File: src/rtl/pr_dm_cmd_gen.sv
// Splits PR commands into DataMover MM2S commands of at most CHUNK_BYTES and tracks their status returns.
// Latency: first DataMover command one cycle after acceptance; completion two cycles after the last status.
// Backpressure: cmd_Tready only in idle; issue stalls on m_dm_cmd_tready or at MAX_OUTSTANDING in flight.
//
// Ports:
//   aclk, aresetn                      clock, synchronous active-low reset
//   cmd_Tdata/Tvalid/Tready            {opcode[79:72], address[71:32], size[31:0]} command stream
//   m_dm_cmd_tdata/tvalid/tready       DataMover MM2S command stream
//   s_dm_sts_tdata/tvalid/tready       DataMover status stream {okay, slverr, decerr, interr, tag[3:0]}
//   prRwDone, prRwError                per-command completion pulse and {illegal, bus error}
//   dmError                            interr, tag mismatch or unexpected status
module pr_dm_cmd_gen #(
    parameter logic [31:0] CHUNK_BYTES     = 32'h0040_0000,
    parameter int          MAX_OUTSTANDING = 4
) (
    input  logic        aclk,
    input  logic        aresetn,
    input  logic [79:0] cmd_Tdata,
    input  logic        cmd_Tvalid,
    output logic        cmd_Tready,
    output logic [79:0] m_dm_cmd_tdata,
    output logic        m_dm_cmd_tvalid,
    input  logic        m_dm_cmd_tready,
    input  logic [7:0]  s_dm_sts_tdata,
    input  logic        s_dm_sts_tvalid,
    output logic        s_dm_sts_tready,
    output logic        prRwDone,
    output logic [1:0]  prRwError,
    output logic        dmError
);

    localparam logic [3:0] MAX_OUT = 4'(MAX_OUTSTANDING);

    typedef enum logic [1:0] {
        ST_IDLE,
        ST_ISSUE,
        ST_DRAIN,
        ST_DONE
    } state_t;

    state_t      state;
    logic        run;          // low for the cycle(s) in reset, gates the ready outputs
    logic [39:0] addr;
    logic [31:0] remaining;
    logic [3:0]  tag;
    logic [3:0]  outstanding;
    logic [3:0]  exp_tag;
    logic        err_sticky;
    logic        illegal;
    logic        dm_error_q;

    logic        cmd_hs;
    logic        issue_hs;
    logic        sts_hs;
    logic        sts_expected;
    logic        cmd_legal;
    logic        eof;
    logic [31:0] btt;
    logic        okay_unused;

    assign okay_unused  = s_dm_sts_tdata[7];

    assign cmd_Tready      = run && (state == ST_IDLE);
    assign s_dm_sts_tready = run;
    assign cmd_hs          = cmd_Tvalid && cmd_Tready;
    assign cmd_legal       = (cmd_Tdata[79:72] == 8'h01) && (cmd_Tdata[31:0] != 32'h0);

    assign eof = (remaining <= CHUNK_BYTES);
    assign btt = eof ? remaining : CHUNK_BYTES;

    assign m_dm_cmd_tvalid = (state == ST_ISSUE) && (outstanding < MAX_OUT);
    // Fields come straight from registers that only change on an issue handshake,
    // so the word holds steady while the DataMover stalls.
    assign m_dm_cmd_tdata  = (state == ST_ISSUE) ?
                             {4'h0, tag, addr, 1'b0, eof, 6'h00, 1'b1, btt[22:0]} : 80'h0;
    assign issue_hs        = m_dm_cmd_tvalid && m_dm_cmd_tready;

    assign sts_hs       = s_dm_sts_tvalid && s_dm_sts_tready;
    assign sts_expected = sts_hs && (outstanding != 4'h0);

    assign prRwDone  = (state == ST_DONE);
    assign prRwError = prRwDone ? {illegal, err_sticky} : 2'b00;
    assign dmError   = dm_error_q;

    always_ff @(posedge aclk) begin
        if (!aresetn) begin
            state       <= ST_IDLE;
            run         <= 1'b0;
            addr        <= 40'h0;
            remaining   <= 32'h0;
            tag         <= 4'h0;
            outstanding <= 4'h0;
            exp_tag     <= 4'h0;
            err_sticky  <= 1'b0;
            illegal     <= 1'b0;
            dm_error_q  <= 1'b0;
        end else begin
            run <= 1'b1;

            // Status tracking runs in every state so stray beats are always flagged.
            dm_error_q <= sts_hs && (s_dm_sts_tdata[4] ||
                                     (s_dm_sts_tdata[3:0] != exp_tag) ||
                                     (outstanding == 4'h0));
            if (sts_hs) begin
                exp_tag <= exp_tag + 4'h1;
                if (s_dm_sts_tdata[6] || s_dm_sts_tdata[5])
                    err_sticky <= 1'b1;
            end

            // An unexpected beat must not underflow the in-flight count.
            case ({issue_hs, sts_expected})
                2'b10:   outstanding <= outstanding + 4'h1;
                2'b01:   outstanding <= outstanding - 4'h1;
                default: outstanding <= outstanding;
            endcase

            case (state)
                ST_IDLE: begin
                    if (cmd_hs) begin
                        addr       <= cmd_Tdata[71:32];
                        remaining  <= cmd_Tdata[31:0];
                        err_sticky <= 1'b0;
                        if (cmd_legal) begin
                            state <= ST_ISSUE;
                        end else begin
                            // Illegal commands pass through drain (nothing is in flight)
                            // so they complete with the same two-cycle latency.
                            illegal <= 1'b1;
                            state   <= ST_DRAIN;
                        end
                    end
                end
                ST_ISSUE: begin
                    if (issue_hs) begin
                        addr      <= addr + {8'h00, btt};
                        remaining <= remaining - btt;
                        tag       <= tag + 4'h1;
                        if (eof)
                            state <= ST_DRAIN;
                    end
                end
                ST_DRAIN: begin
                    if (outstanding == 4'h0)
                        state <= ST_DONE;
                end
                ST_DONE: begin
                    illegal <= 1'b0;
                    state   <= ST_IDLE;
                end
                default: state <= ST_IDLE;
            endcase
        end
    end

endmodule

File: config.mk
export PLATFORM = ihp-sg13g2
export DESIGN_NAME = pr_dm_cmd_gen
export DESIGN_NICKNAME = d
export VERILOG_FILES = /design/src/rtl/pr_dm_cmd_gen.sv
export SDC_FILE = /design/constraint.sdc
export NUM_CORES = 1
export LEC_CHECK = 0
export BUFFER_PORTS_ARGS = -buffer_cell sg13g2_buf_2
export CAP_MARGIN = 20
export CORE_MARGIN = 25
export CORE_UTILIZATION = 51
export CTS_CLUSTER_DIAMETER = 40
export DETAILED_ROUTE_END_ITERATION = 12
export PLACE_DENSITY = 0.75
export SLEW_MARGIN = 20
export SYNTH_ARGS = -nofsm -noshare
export SYNTH_HDL_FRONTEND = slang
export SYNTH_SLANG_ARGS = --single-unit
File: constraint.sdc
create_clock -name aclk -period 3.7 [get_ports aclk]
set_clock_uncertainty 0.05 [all_clocks]
set_input_delay 0.37 -clock aclk [delete_from_list [all_inputs] [get_ports aclk]]
set_output_delay 0.37 -clock aclk [all_outputs]
set_load 0.02 [all_outputs]
== Yosys cells after proc, flatten, opt, wreduce, memory -nomap -nowiden ==
Index checks and enable logic that the tools add are counted.
Word-level totals
  register bits: 90
  output and inout bits: 87
  logic and storage cells: 76
Cells by class
  $add $sub $neg: 6
  order comparisons: 2
  equality and inequality tests: 12
  muxes and demuxes: 24
  reduce and logical (&&, ||, !) cells: 22
Operators with widths (number)
  $mux W32: 3
  $mux W40: 2
  $pmux W40 S2: 1
  $mux W76: 1
  $pmux W32 S2: 1
  $add A40 B32 Y40: 1
  $le A32 B23 Y1 const B: 1
  $reduce_bool A32 Y1: 1
  $sub A32 B32 Y32: 1
  $add A4 B1 Y4 const B: 3
  $mux W2: 6
  $ne A2 B2 Y1 const B: 5
  $eq A8 B1 Y1 const B: 1
  $logic_and A1 B1 Y1: 8
  $pmux W2 S4: 1
  $pmux W4 S2: 1
  $mux W1: 7
  $eq A2 B2 Y1 const B: 3
  $reduce_and A3 Y1: 2
  $reduce_bool A2 Y1: 3
  $eq A2 B1 Y1 const B: 2
  $logic_not A4 Y1: 1
  $lt A4 B3 Y1 const B: 1
  $ne A4 B4 Y1: 1
  other kinds (7): 9

== Logic depth before layout (Yosys ltp) ==
Gate-level depths: netlist of the first run.
  word-level depth: 5
  depth in mapped cells: 15

== Worst setup path before layout of the first run ==
Ideal clock, no wire load.
  kind: register to output
  start point: register remaining[12]
  end point: output port m_dm_cmd_tdata[10]
  arrival time: 1.625 ns
  required time: 3.280 ns
  slack: 1.655 ns
  stages on the path, launching flop included: 12
  cells stage by stage: dfrbpq_1 buf_4 nor4_1 nand4_1 nor3_2 nor2_1 buf_4 buf_2 buf_2 nor2_1 buf_2 and2_1
On the way
  word-level cells in the longest chain between the ends: 3
RTL lines
  start: declaration: RTL line 44  | logic [31:0] remaining;
  start signal: assignment: RTL line 121  | remaining <= cmd_Tdata[31:0];
  start signal: assignment: RTL line 136  | remaining <= remaining - btt;
  $le A32 B23 Y1: RTL line 68  | assign eof = (remaining <= CHUNK_BYTES);
  $mux W32: RTL line 69  | assign btt = eof ? remaining : CHUNK_BYTES;
  $mux W76: RTL line 74  | assign m_dm_cmd_tdata = (state == ST_ISSUE) ?
  end: declaration: RTL line 21  | output logic [79:0] m_dm_cmd_tdata,
Every way passes these cells.

== Final worst setup path of the first run ==
  start point: register remaining[13]
  end point: register addr[30]
On the way
  word-level cells in the longest chain between the ends: 5
RTL lines
  $le A32 B23 Y1: RTL line 68
  $mux W32 *: RTL line 69
  $add A40 B32 Y40 *: RTL line 135  | addr <= addr + {8'h00, btt};
  $mux W40 *: RTL line 134  | if (issue_hs) begin
  $pmux W40 S2 *: RTL line 117  | case (state)
  end signal: assignment: RTL line 120  | addr <= cmd_Tdata[71:32];
  end signal: assignment: RTL line 135
  end: declaration: RTL line 43  | logic [39:0] addr;
Mark *: on every way between the ends. The rest lies on a longest branch, timed or not. The select of a mux whose other input is x is not followed.
A chain may end at the register's enable or synchronous reset.

==> flow_metrics.py, run 1 <==
metrics = {
    "power_and_ir_drop": {
        "total_power_mw": 3.347,
        "p_leak_nw": 700.9,
        "irDropWorstVdd_uv": 6033,
        "p_per_area_nw_per_um2": 202.8,
    },
    "status": {
        "status": "complete, but fails checks",
        "violations": "fanout limit",
    },
    "global_routing": {
        "globalRouteTotalUtil": 0.1057,
        "grt_max_degree": 17,
        "gr-total-overflow": 0,
        "grt_antenna_before_repair": 0,
        "vias_in_the_first_global_route": 8289,
        "grt_pass1_wl_mm": 55.89,
    },
    "logic_synthesis": {
        "synth_area_leader_cell": "dfrbpq_1",
        "syn_area_per_cell_um2": 12.59,
        "ys_top_cells_by_area": "dfrbpq_1, nor2_1, o21ai_1",
        "dominantRegCellSynth": "dfrbpq_1",
        "top_cell_type_s_share_of_synthesized_area": 0.3185,
        "unique_cell_type_count_in_the_yosys_netlist": 38,
        "synth.ff_latch_count": 90,
        "number_of_instances_in_the_synthesized_netlist": 1100,
        "post_synth_most_frequent_cells": "nor2_1, o21ai_1, nand2_1, dfrbpq_1, buf_1",
        "ys.warnings.count": 1,
        "synth_most_common_cell": "nor2_1",
        "synthesis.area_um2": 13850,
        "synth_sequential_area_ratio": 0.3185,
    },
    "timing": {
        "timing.fmax_mhz": 319.8,
        "grt_setup_unrepaired": "no",
        "max_slew_margin": 0.8242,
        "final_min_period_ns": 3.127,
        "setup_tns_ns": 0,
        "final_max_slew_viol_count": 0,
        "worst_slew_pin_slew_ns": 0.4408,
        "final.period_utilization": 0.8452,
        "total_setup_violations_reported_at_the_end_of_the_flow": 0,
        "postLayoutSetupSlackWorst_ns": 0.5727,
        "final-hold-violation-count": 0,
        "fanout_violations": 1,
    },
    "clock_tree": {
        "clk_pin_slew_worst_paths_ns": 0.03,
        "cts.repair.resized": 0,
        "tritoncts.num_buffers": 17,
        "cts_tree": "done",
        "cts.root.buffer_cell": "buf_8",
        "worstSkewPairLatency_ns": 0.30,
        "cts_hold_buf": 0,
        "cts_htree_levels": 4,
        "cts.repair_timing.setup_buffer_count": 0,
        "clockBufferDepth": 2,
        "clock_sinks": 90,
    },
    "die": {
        "fp.dieArea_um2": 46120,
        "core_region_area_um2": 26680,
        "number_of_tap_cells_added_at_floorplan": 0,
        "fp.dieH_um": 214.8,
        "io_pins": 180,
        "initial_utilization": 0.5189,
        "fp.dieW_um": 214.8,
        "num_rows": 43,
    },
    "critical_path": {
        "critical_path_buf_inv_count": 3,
        "crit-reg2reg-capture": "addr[30]",
        "crit_top_cell": "a22oi_1",
        "type_of_origin_of_the_critical_path": "flop",
        "critical-path-slowest-cell": "nor4_1",
        "crit_path_max_incr_delay_ns": 0.31,
        "timing.critical_path.max_delay_family": "simple AND/OR/NAND/NOR gates",
        "critical_path.endpoint_type": "flop",
        "crit-reg2reg-launch": "remaining[13]",
        "path_cells": "nor4_1 > nand4_1 > or3_1 > nand2_2 > buf_2 > buf_1 > a22oi_1 > nor4_2 > a22oi_1 > a21oi_2 > buf_1 > a22oi_1 > a221oi_1",
        "path_max_fanout": 8,
        "r2r_slack_ns": 0.57,
        "ff2ff_path_depth": 13,
        "critical_path_data_required_time_ns": 3.80,
        "worst-setup-path-type": "flop to flop",
        "worst_ep_arrival_time_ns": 3.23,
    },
    "placed_design": {
        "routabilityCongestion": 0.5721,
        "dpl.hpwl_mm": 30.04,
        "io_buffers": 167,
        "dp_slack_ns": 0.6962,
    },
    "detailed_routing": {
        "metal4WireLength_mm": 1.992,
        "via_count": 8367,
        "drt-vias-per-instance": 6.143,
        "drc_errors": 0,
        "drt-wirelength-per-cell_um": 27.21,
        "drtAntennaViolNets": 0,
        "first_iter_violations": 519,
        "postRouteWirelength_mm": 37.07,
        "metal3_wirelength_mm": 16.84,
        "drt_metal2_wl_mm": 18.24,
        "dr.pass1.iters": 5,
    },
    "worst_hold_path": {
        "hold_depth": 3,
        "worst_hold_path_type": "input port to flop",
        "hp-start": "cmd_Tdata[27]",
        "hold_path_end": "remaining[27]",
    },
    "finish": {
        "multiInputGateArea_um2": 8119,
        "flow.area_growth_from_synthesis_pct": 19.20,
        "num-fill-cells": 1527,
        "share_of_cells_above_drive_strength_1": 0.1468,
        "layout.area.seq_um2": 4409,
        "nets": 1451,
        "num_antenna_cells": 0,
    },
    "flow_run": {
        "cap_viol_max_count": 0,
    },
}
cells in the final DEF, fill, tap and decap left out, types with 4 or more instances in the layout:
| cell | Yosys | routed |
|---|---|---|
| nand3b_1 | 7 | 7 |
| mux2_1 | 7 | 7 |
| a21o_1 | 18 | 18 |
| buf_16 | 0 | 16 |
| a21oi_1 | 75 | 75 |
| buf_1 | 88 | 90 |
| nand2b_1 | 10 | 10 |
| o21ai_1 | 101 | 101 |
| tiehi | 1 | 90 |
| nand4_1 | 27 | 27 |
| dfrbpq_1 | 90 | 90 |
| a221oi_1 | 23 | 23 |
| xor2_1 | 23 | 23 |
| inv_1 | 52 | 58 |
| and4_1 | 4 | 4 |
| nor4_1 | 16 | 16 |
| a21oi_2 | 4 | 4 |
| nor2_1 | 137 | 137 |
| or4_1 | 8 | 8 |
| nor2b_1 | 8 | 8 |
| or2_1 | 27 | 27 |
| nor3_1 | 38 | 38 |
| nand3_1 | 50 | 50 |
| and3_1 | 5 | 5 |
| tielo | 1 | 11 |
| a22oi_1 | 44 | 44 |
| nand2_1 | 91 | 91 |
| or3_1 | 5 | 5 |
| nor4_2 | 6 | 6 |
| xnor2_1 | 27 | 27 |
| and2_1 | 72 | 72 |
| buf_2 | 15 | 168 |
layout make-up:
class	count	area share
Multi-Input combinational cell	838	0.4920
Sequential cell	90	0.2671
Timing Repair Buffer	258	0.1319
Clock buffer	17	0.04540
Tie cell	101	0.04442
Inverter	52	0.01715
Clock inverter	6	0.001979
through the flow:
step	util	area (um^2)	instances	hold slack (ns)
CTS	0.6185	16500	1362	0.1927
finish	0.6185	16500	1362	0.2110
floorplan	-	14560	1199	0.2100
global placement	0.5892	15720	1339	0.2202
detailed placement	0.5892	15720	1339	0.2278
global route	0.6185	16500	1362	0.1958
routing by layer:
| layer | part of all wire | vias to the layer above | track usage |
|---|---|---|---|
| Metal1 | - | 4253 | - |
| Metal5 | 0 | - | 0 |
| Metal3 | 0.45 | 284 | 0.1707 |
| Metal2 | 0.49 | 3830 | 0.2561 |
| Metal4 | 0.054 | 0 | 0.005288 |
registers in the layout (all words and copies together) (netlist names):
register / flops
addr: 40
dmError: 1
err_sticky: 1
exp_tag: 4
illegal: 1
outstanding: 4
remaining: 32
s_dm_sts_tready: 1
state: 2
tag: 4
cells by family (layout without fill, tap and decap cells):
group | count (synthesis) | count (layout) | share of synthesized area
AOI/OAI and AO/OA | 266 | 266 | 0.1957
xor gates and xnor gates | 50 | 50 | 0.05242
buffers and inverters | 170 | 333 | 0.09410
DFF | 90 | 90 | 0.3185
muxes | 7 | 7 | 0.009174
other | 2 | 101 | 0.001048
and+or+nand+nor | 515 | 515 | 0.3291
worst reg2reg max path: cells and delay by family (launching register included):
| kind | cells | stage delay, ns |
|---|---|---|
| compound gates | 5 | 0.94 |
| flops | 1 | 0.26 |
| buf+inv | 3 | 0.56 |
| simple gates | 5 | 1.16 |
power by group:
group	internal [mW]	total [mW]	switching, mW
registers	1.46	1.54	0.0862
logic	0.272	0.828	0.556
clock network	0.652	0.976	0.323
worst max-delay path by stage:
stage | startpoint | to | slack, ns | cells after the start
2_1_floorplan | remaining[12] | m_dm_cmd_tdata[10] | 1.66 | 11
6_report | remaining[13] | addr[30] | 0.57 | 13
3_3_place_gp | remaining[13] | addr[28] | 0.82 | 13
5_1_grt | remaining[13] | addr[30] | 0.42 | 13
3_5_place_dp | remaining[13] | addr[30] | 0.70 | 13
4_1_cts | remaining[13] | addr[30] | 0.67 | 13
Power figures use the tool's default switching activity.
==> run 2, diff against run 1 <==
==> constraint.sdc (replaced) <==
create_clock -name aclk -period 3.1 [get_ports aclk]
set_clock_uncertainty 0.05 [all_clocks]
set_input_delay 0.31 -clock aclk [delete_from_list [all_inputs] [get_ports aclk]]
set_output_delay 0.31 -clock aclk [all_outputs]
set_load 0.02 [all_outputs]
==> run 2 against run 1 <==
  * The run still ends with fanout limit unresolved
  * Die area did not move
  * Highest routed layer is now Metal5
  * Register-to-register slack got worse by 0.28 ns
  * Critical endpoint is now m_dm_cmd_tdata[11]
  * Worst setup slack got worse by 0.32 ns
==> flow_metrics.py, run 2 (synthesis results as in run 1) <==
metrics = {
    "status": {
        "status": "complete, but fails checks",
        "violations": "fanout limit",
    },
    "finish": {
        "largest_reg_flops": 40,
        "share_of_cells_above_drive_strength_1": 0.1473,
        "layout.cells.non_filler": 1371,
        "reg.largest.list": "addr: 40 flops, remaining: 32 flops",
        "layout.area.seq_um2": 4409,
        "final_common_cell": "buf_2",
        "flow.area_growth_from_synthesis_pct": 19.70,
        "final_core_util": 0.6211,
        "nets": 1460,
        "layout_common_cells": "buf_2, nor2_1, o21ai_1",
        "final_design_area_no_fill_um2": 16570,
        "num_antenna_cells": 0,
        "num-fill-cells": 1532,
        "registers.top_by_ff_count": "addr",
        "multiInputGateArea_um2": 8119,
    },
    "die": {
        "fp.dieArea_um2": 46120,
        "number_of_tap_cells_added_at_floorplan": 0,
        "fp.dieH_um": 214.8,
        "core_region_area_um2": 26680,
        "initial_utilization": 0.5189,
        "num_rows": 43,
        "fp.dieW_um": 214.8,
        "io_pins": 180,
    },
    "global_routing": {
        "grt_max_degree": 17,
        "vias_in_the_first_global_route": 8198,
        "gr-total-overflow": 0,
        "globalRouteTotalUtil": 0.1061,
        "grt_pass1_wl_mm": 55.59,
        "grt_antenna_before_repair": 0,
    },
    "clock_tree": {
        "cts.root.buffer_cell": "buf_8",
        "clock_sinks": 90,
        "cts_tree": "done",
        "clk_pin_slew_worst_paths_ns": 0.03,
        "cts_htree_levels": 4,
        "cts.repair_timing.setup_buffer_count": 0,
        "worstSkewPairLatency_ns": 0.30,
        "cts_hold_buf": 0,
        "tritoncts.num_buffers": 17,
        "cts.repair.resized": 0,
        "clockBufferDepth": 2,
    },
    "placed_design": {
        "io_buffers": 167,
        "post-place-cells": 1348,
        "detailed_place.area_um2": 15790,
        "routabilityCongestion": 0.5722,
        "dpl.hpwl_mm": 30.32,
    },
    "timing": {
        "timing.fmax_mhz": 351.4,
        "total_setup_violations_reported_at_the_end_of_the_flow": 0,
        "max_slew_margin": 0.8376,
        "final.period_utilization": 0.9180,
        "setup_tns_ns": 0,
        "final_min_period_ns": 2.846,
        "fanout_violations": 1,
        "final-hold-violation-count": 0,
        "worst_slew_pin_slew_ns": 0.4072,
        "final_max_slew_viol_count": 0,
        "grt_setup_unrepaired": "no",
    },
    "critical_path": {
        "path_max_fanout": 8,
        "type_of_origin_of_the_critical_path": "flop",
        "ff2ff_path_depth": 13,
        "worst_ep_arrival_time_ns": 2.49,
        "crit-reg2reg-launch": "remaining[1]",
        "r2r_slack_ns": 0.29,
        "crit-reg2reg-capture": "addr[22]",
        "critical_path.endpoint_type": "output pin",
        "worst-setup-path-type": "flop to output pin",
        "critical_path_data_required_time_ns": 2.74,
    },
    "worst_hold_path": {
        "worst_hold_path_type": "input port to flop",
        "hp-start": "cmd_Tdata[27]",
        "hold_depth": 3,
        "hold_path_end": "remaining[27]",
    },
    "power_and_ir_drop": {
        "total_power_mw": 4.009,
        "p_per_area_nw_per_um2": 241.9,
        "p_leak_nw": 698.6,
        "irDropWorstVdd_uv": 4135,
    },
    "detailed_routing": {
        "dr.pass1.iters": 5,
        "first_iter_violations": 543,
        "postRouteWirelength_mm": 37.40,
        "drt-vias-per-instance": 6.100,
        "via_count": 8363,
        "drt-wirelength-per-cell_um": 27.28,
        "drtAntennaViolNets": 0,
        "drc_errors": 0,
    },
    "flow_run": {
        "cap_viol_max_count": 0,
    },
}
==> run 2: cell count changes in the layout (fill, tap and decap cells not counted) <==
cell,before,now
buf_2,168,170
buf_1,90,97
==> run 2: where the power goes <==
| part | switching (mW) | total (mW) | internal, mW |
|---|---|---|---|
| sequential | 0.108 | 1.85 | 1.74 |
| clock | 0.387 | 1.17 | 0.779 |
| combinational | 0.664 | 0.996 | 0.331 |
==> run 2: through the flow <==
stage          hold WS [ns]  setup slack (ns)
3_3_place_gp         0.2210            0.3849
6_report             0.1497            0.2541
5_1_grt              0.1289          0.003909
2_1_floorplan        0.2100             1.090
3_5_place_dp         0.2240            0.3443
4_1_cts              0.1370            0.2807
==> run 2: cell type report <==
type | count | share of cell area
timing repair buffer | 267 | 0.1355
clock inverter | 6 | 0.001971
sequential | 90 | 0.2660
tie | 101 | 0.04423
multi-input combinational | 838 | 0.4899
clock buffer | 17 | 0.04522
inverter | 52 | 0.01708
==> run 2: how the worst max path moves through the flow <==
| stage | start | end | slack (ns) |
|---|---|---|---|
| 6_report | remaining[1] | m_dm_cmd_tdata[11] | 0.25 |
| 5_1_grt | remaining[2] | m_dm_cmd_tdata[11] | 0.004 |
| 4_1_cts | remaining[1] | m_dm_cmd_tdata[11] | 0.28 |
| 3_5_place_dp | remaining[1] | addr[22] | 0.34 |
| 3_3_place_gp | remaining[1] | addr[22] | 0.38 |
| 2_1_floorplan | remaining[12] | addr[33] | 1.09 |
==> run 2: worst max-delay path, cell delays in order (launching register included) <==
cell and delay [ns]:
dfrbpq_1 0.23, nor4_1 0.26, nand4_1 0.24, nor3_2 0.27
nor2_1 0.20, buf_1 0.20, nor2_1 0.25, buf_2 0.19
buf_1 0.12, and2_1 0.10, buf_2 0.10
==> run 2: per-layer routing <==
metal   GRT usage  wire [um]  vias up
Metal4   0.002596       1814        6
Metal5          0         43        -
Metal1          -          -     4274
Metal3     0.1734      17040      255
Metal2     0.2573      18510     3828
==> run 3, diff against run 2 <==
--- a/config.mk
+++ b/config.mk
@@ -7,10 +7,12 @@
 export LEC_CHECK = 0
 export BUFFER_PORTS_ARGS = -buffer_cell sg13g2_buf_2
 export CAP_MARGIN = 20
+export CORE_ASPECT_RATIO = 1.2
 export CORE_MARGIN = 25
 export CORE_UTILIZATION = 51
 export CTS_CLUSTER_DIAMETER = 40
 export DETAILED_ROUTE_END_ITERATION = 12
+export GPL_TIMING_DRIVEN = 0
 export PLACE_DENSITY = 0.75
 export SLEW_MARGIN = 20
 export SYNTH_ARGS = -nofsm -noshare
==> run 3 against run 2 <==
  * The run still ends with fanout limit unresolved
  * Clock-buffer cell count is the same
  * Routed wire length up 25%
  * Sequential power down 3%
  * Fmax shrank 4.0%
  * Via count up 14%
  * Clock power about the same
  * Sequential share of layout area decreased by 1.4 points
  * Final cell count increased by 6.9%
  * Worst setup slack lost 0.12 ns
  * Highest routed layer unchanged
==> flow_metrics.py, run 3 (synthesis results as in run 1) <==
metrics = {
    "timing": {
        "timing.hold.ws_ns": 0.08415,
        "timing.fmax_mhz": 337.4,
        "total_setup_violations_reported_at_the_end_of_the_flow": 0,
        "final-hold-violation-count": 0,
        "postLayoutSetupSlackWorst_ns": 0.1365,
        "final.period_utilization": 0.9560,
        "final_max_slew_viol_count": 0,
        "worst_slew_pin_slew_ns": 0.4016,
        "final_min_period_ns": 2.964,
        "fanout_violations": 1,
        "grt_setup_unrepaired": "no",
        "max_slew_margin": 0.8398,
    },
    "status": {
        "status": "complete, but fails checks",
        "violations": "fanout limit",
    },
    "global_routing": {
        "grt.metal4_usage": 0.01256,
        "top_usage_layer": "Metal2",
        "grt_pass1_wl_mm": 66.97,
        "grtUsagemetal2": 0.3184,
        "globalRoutemetal3Util": 0.2091,
        "grt_max_degree": 17,
        "globalRouteTotalUtil": 0.1324,
        "gr-total-overflow": 0,
        "grt_antenna_before_repair": 0,
        "vias_in_the_first_global_route": 8843,
    },
    "placed_design": {
        "routabilityCongestion": 0.5745,
        "dp_slack_ns": -0.4109,
        "io_buffers": 167,
        "detailed_place.area_um2": 16600,
        "post-place-cells": 1438,
        "dpl.hpwl_mm": 37.54,
    },
    "detailed_routing": {
        "drt-wirelength-per-cell_um": 31.81,
        "postRouteWirelength_mm": 46.61,
        "drtAntennaViolNets": 0,
        "drt-vias-per-instance": 6.481,
        "dr.pass1.iters": 7,
        "drc_errors": 0,
        "via_count": 9495,
        "first_iter_violations": 789,
    },
    "power_and_ir_drop": {
        "p_per_area_nw_per_um2": 245.7,
        "power.switching_fraction": 0.3162,
        "irDropWorstVdd_uv": 6355,
        "p_leak_nw": 648.4,
        "power_frac_seq": 0.418,
        "power_switching_mw": 1.358,
        "p_int_mw": 2.937,
        "pwr-share-comb": 0.306,
        "p_clk_frac": 0.276,
    },
    "critical_path": {
        "worst_ep_arrival_time_ns": 3.08,
        "critical_path_data_required_time_ns": 3.21,
        "critical_path_depth": 18,
        "crit_path_max_incr_delay_ns": 0.22,
        "critical-path-slowest-cell": "buf_1",
        "crit-reg2reg-capture": "addr[21]",
        "ff2ff_path_depth": 18,
        "critical_path.endpoint_type": "flop",
        "crit-reg2reg-launch": "remaining[16]",
        "path_max_fanout": 8,
        "r2r_slack_ns": 0.14,
        "type_of_origin_of_the_critical_path": "flop",
        "critical_path_buf_inv_count": 10,
        "worst-setup-path-type": "flop to flop",
        "path_cells": "buf_4 > buf_1 > nor4_2 > nand4_1 > buf_1 > or3_1 > buf_4 > nand2_2 > buf_8 > buf_1 > buf_2 > buf_2 > buf_1 > buf_1 > nand2_1 > xnor2_1 > xnor2_1 > a221oi_1",
        "crit_top_cell": "buf_1",
        "timing.critical_path.max_delay_family": "buffers and inverters",
    },
    "clock_tree": {
        "cts_tree": "done",
        "worstSkewPairLatency_ns": 0.31,
        "clock_sinks": 90,
        "cts_htree_levels": 4,
        "cts_hold_buf": 0,
        "clockBufferDepth": 2,
        "tritoncts.num_buffers": 17,
        "clk_pin_slew_worst_paths_ns": 0.03,
        "cts.root.buffer_cell": "buf_8",
    },
    "finish": {
        "registers.top_by_ff_count": "addr",
        "share_of_cells_above_drive_strength_1": 0.1666,
        "num-fill-cells": 1472,
        "reg.largest.list": "addr: 40 flops, remaining: 32 flops",
        "layout_common_cells": "buf_2, buf_1, nor2_1",
        "final_design_area_no_fill_um2": 17490,
        "layout.cells.non_filler": 1465,
        "num_antenna_cells": 0,
        "nets": 1554,
        "final_common_cell": "buf_2",
        "final_core_util": 0.6573,
        "largest_reg_flops": 40,
        "flow.area_growth_from_synthesis_pct": 26.30,
    },
    "die": {
        "fp.dieH_um": 230.5,
        "fp.dieW_um": 200.4,
        "initial_utilization": 0.5204,
        "io_pins": 180,
        "core_region_area_um2": 26610,
        "number_of_tap_cells_added_at_floorplan": 0,
        "num_rows": 47,
        "fp.dieArea_um2": 46190,
    },
    "worst_hold_path": {
        "hold_depth": 1,
        "hold_path_end": "s_dm_sts_tready",
        "worst_hold_path_type": "input port to flop",
        "hp-start": "aresetn",
    },
    "flow_run": {
        "cap_viol_max_count": 0,
    },
}
[run 3: changes by cell type in the layout (fill, tap and decap cells not counted)]
cell and delta:
buf_8 +3, buf_4 +15, nor4_2 +2, nor3_1 -2, nor3_2 +2, buf_2 +19
nor2_2 +1, nor4_1 -2, nor2_1 -1, buf_1 +57
[run 3: worst register-to-register path, stage by stage (launching register included)]
cell and delay, ns:
dfrbpq_1 0.17, buf_4 0.07, buf_1 0.13, nor4_2 0.21, nand4_1 0.20, buf_1 0.11, or3_1 0.15, buf_4 0.10
nand2_2 0.12, buf_8 0.12, buf_1 0.21, buf_2 0.17, buf_2 0.17, buf_1 0.13, buf_1 0.22, nand2_1 0.11
xnor2_1 0.12, xnor2_1 0.12, a221oi_1 0.15
[run 3: layout make-up]
| class | count | area [um^2] | area share |
|---|---|---|---|
| clock buffers | 17 | 749.3 | 0.04285 |
| inverters | 52 | 283.0 | 0.01619 |
| tie cells | 101 | 733.0 | 0.04192 |
| repair buffers | 243 | 2096 | 0.1198 |
| clock inverters | 6 | 32.66 | 0.001868 |
| plain buffers | 118 | 1025 | 0.05862 |
| multi-input cells | 838 | 8159 | 0.4666 |
| flip-flops and latches | 90 | 4409 | 0.2521 |
[run 3: power groups by stage]
stage | logic, mW | registers (mW) | clock network (mW)
3_3_place_gp | 1.12 | 1.81 | 0
3_5_place_dp | 1.24 | 1.81 | 0
6_report | 1.31 | 1.80 | 1.18
4_1_cts | 1.26 | 1.80 | 1.19
2_1_floorplan | 0.740 | 1.79 | 0
5_1_grt | 1.40 | 1.80 | 1.23
[run 3: timing repair]
item / CTS / global route
setup buffers: 2 / 2
setup endpoints to repair: 31 / 35
gates resized for setup: 8 / 10
pin swaps: 2 / 1
[run 3: stage by stage]
stage                     TNS [ns]  total power [mW]
after floorplan                  0             2.534
after global placement           0             2.930
after detailed placement    -4.866             3.051
after CTS                        0             4.244
after global routing             0             4.439
final                            0             4.296
[run 3: how the worst max path moves through the flow]
stage,from,end,slack [ns]
after CTS,remaining[12],m_dm_cmd_tdata[20],0.02
final,remaining[16],addr[21],0.14
after global placement,remaining[12],m_dm_cmd_tdata[15],0.38
after floorplan,remaining[12],addr[33],1.09
after detailed placement,remaining[12],m_dm_cmd_tdata[20],-0.41
after global routing,remaining[10],m_dm_cmd_tdata[21],0.02
[run 3: routing by layer]
metal	vias to the layer above	routed length (um)
Metal5	-	240
Metal4	28	4790
Metal3	636	20350
Metal2	4354	21230
Metal1	4477	-
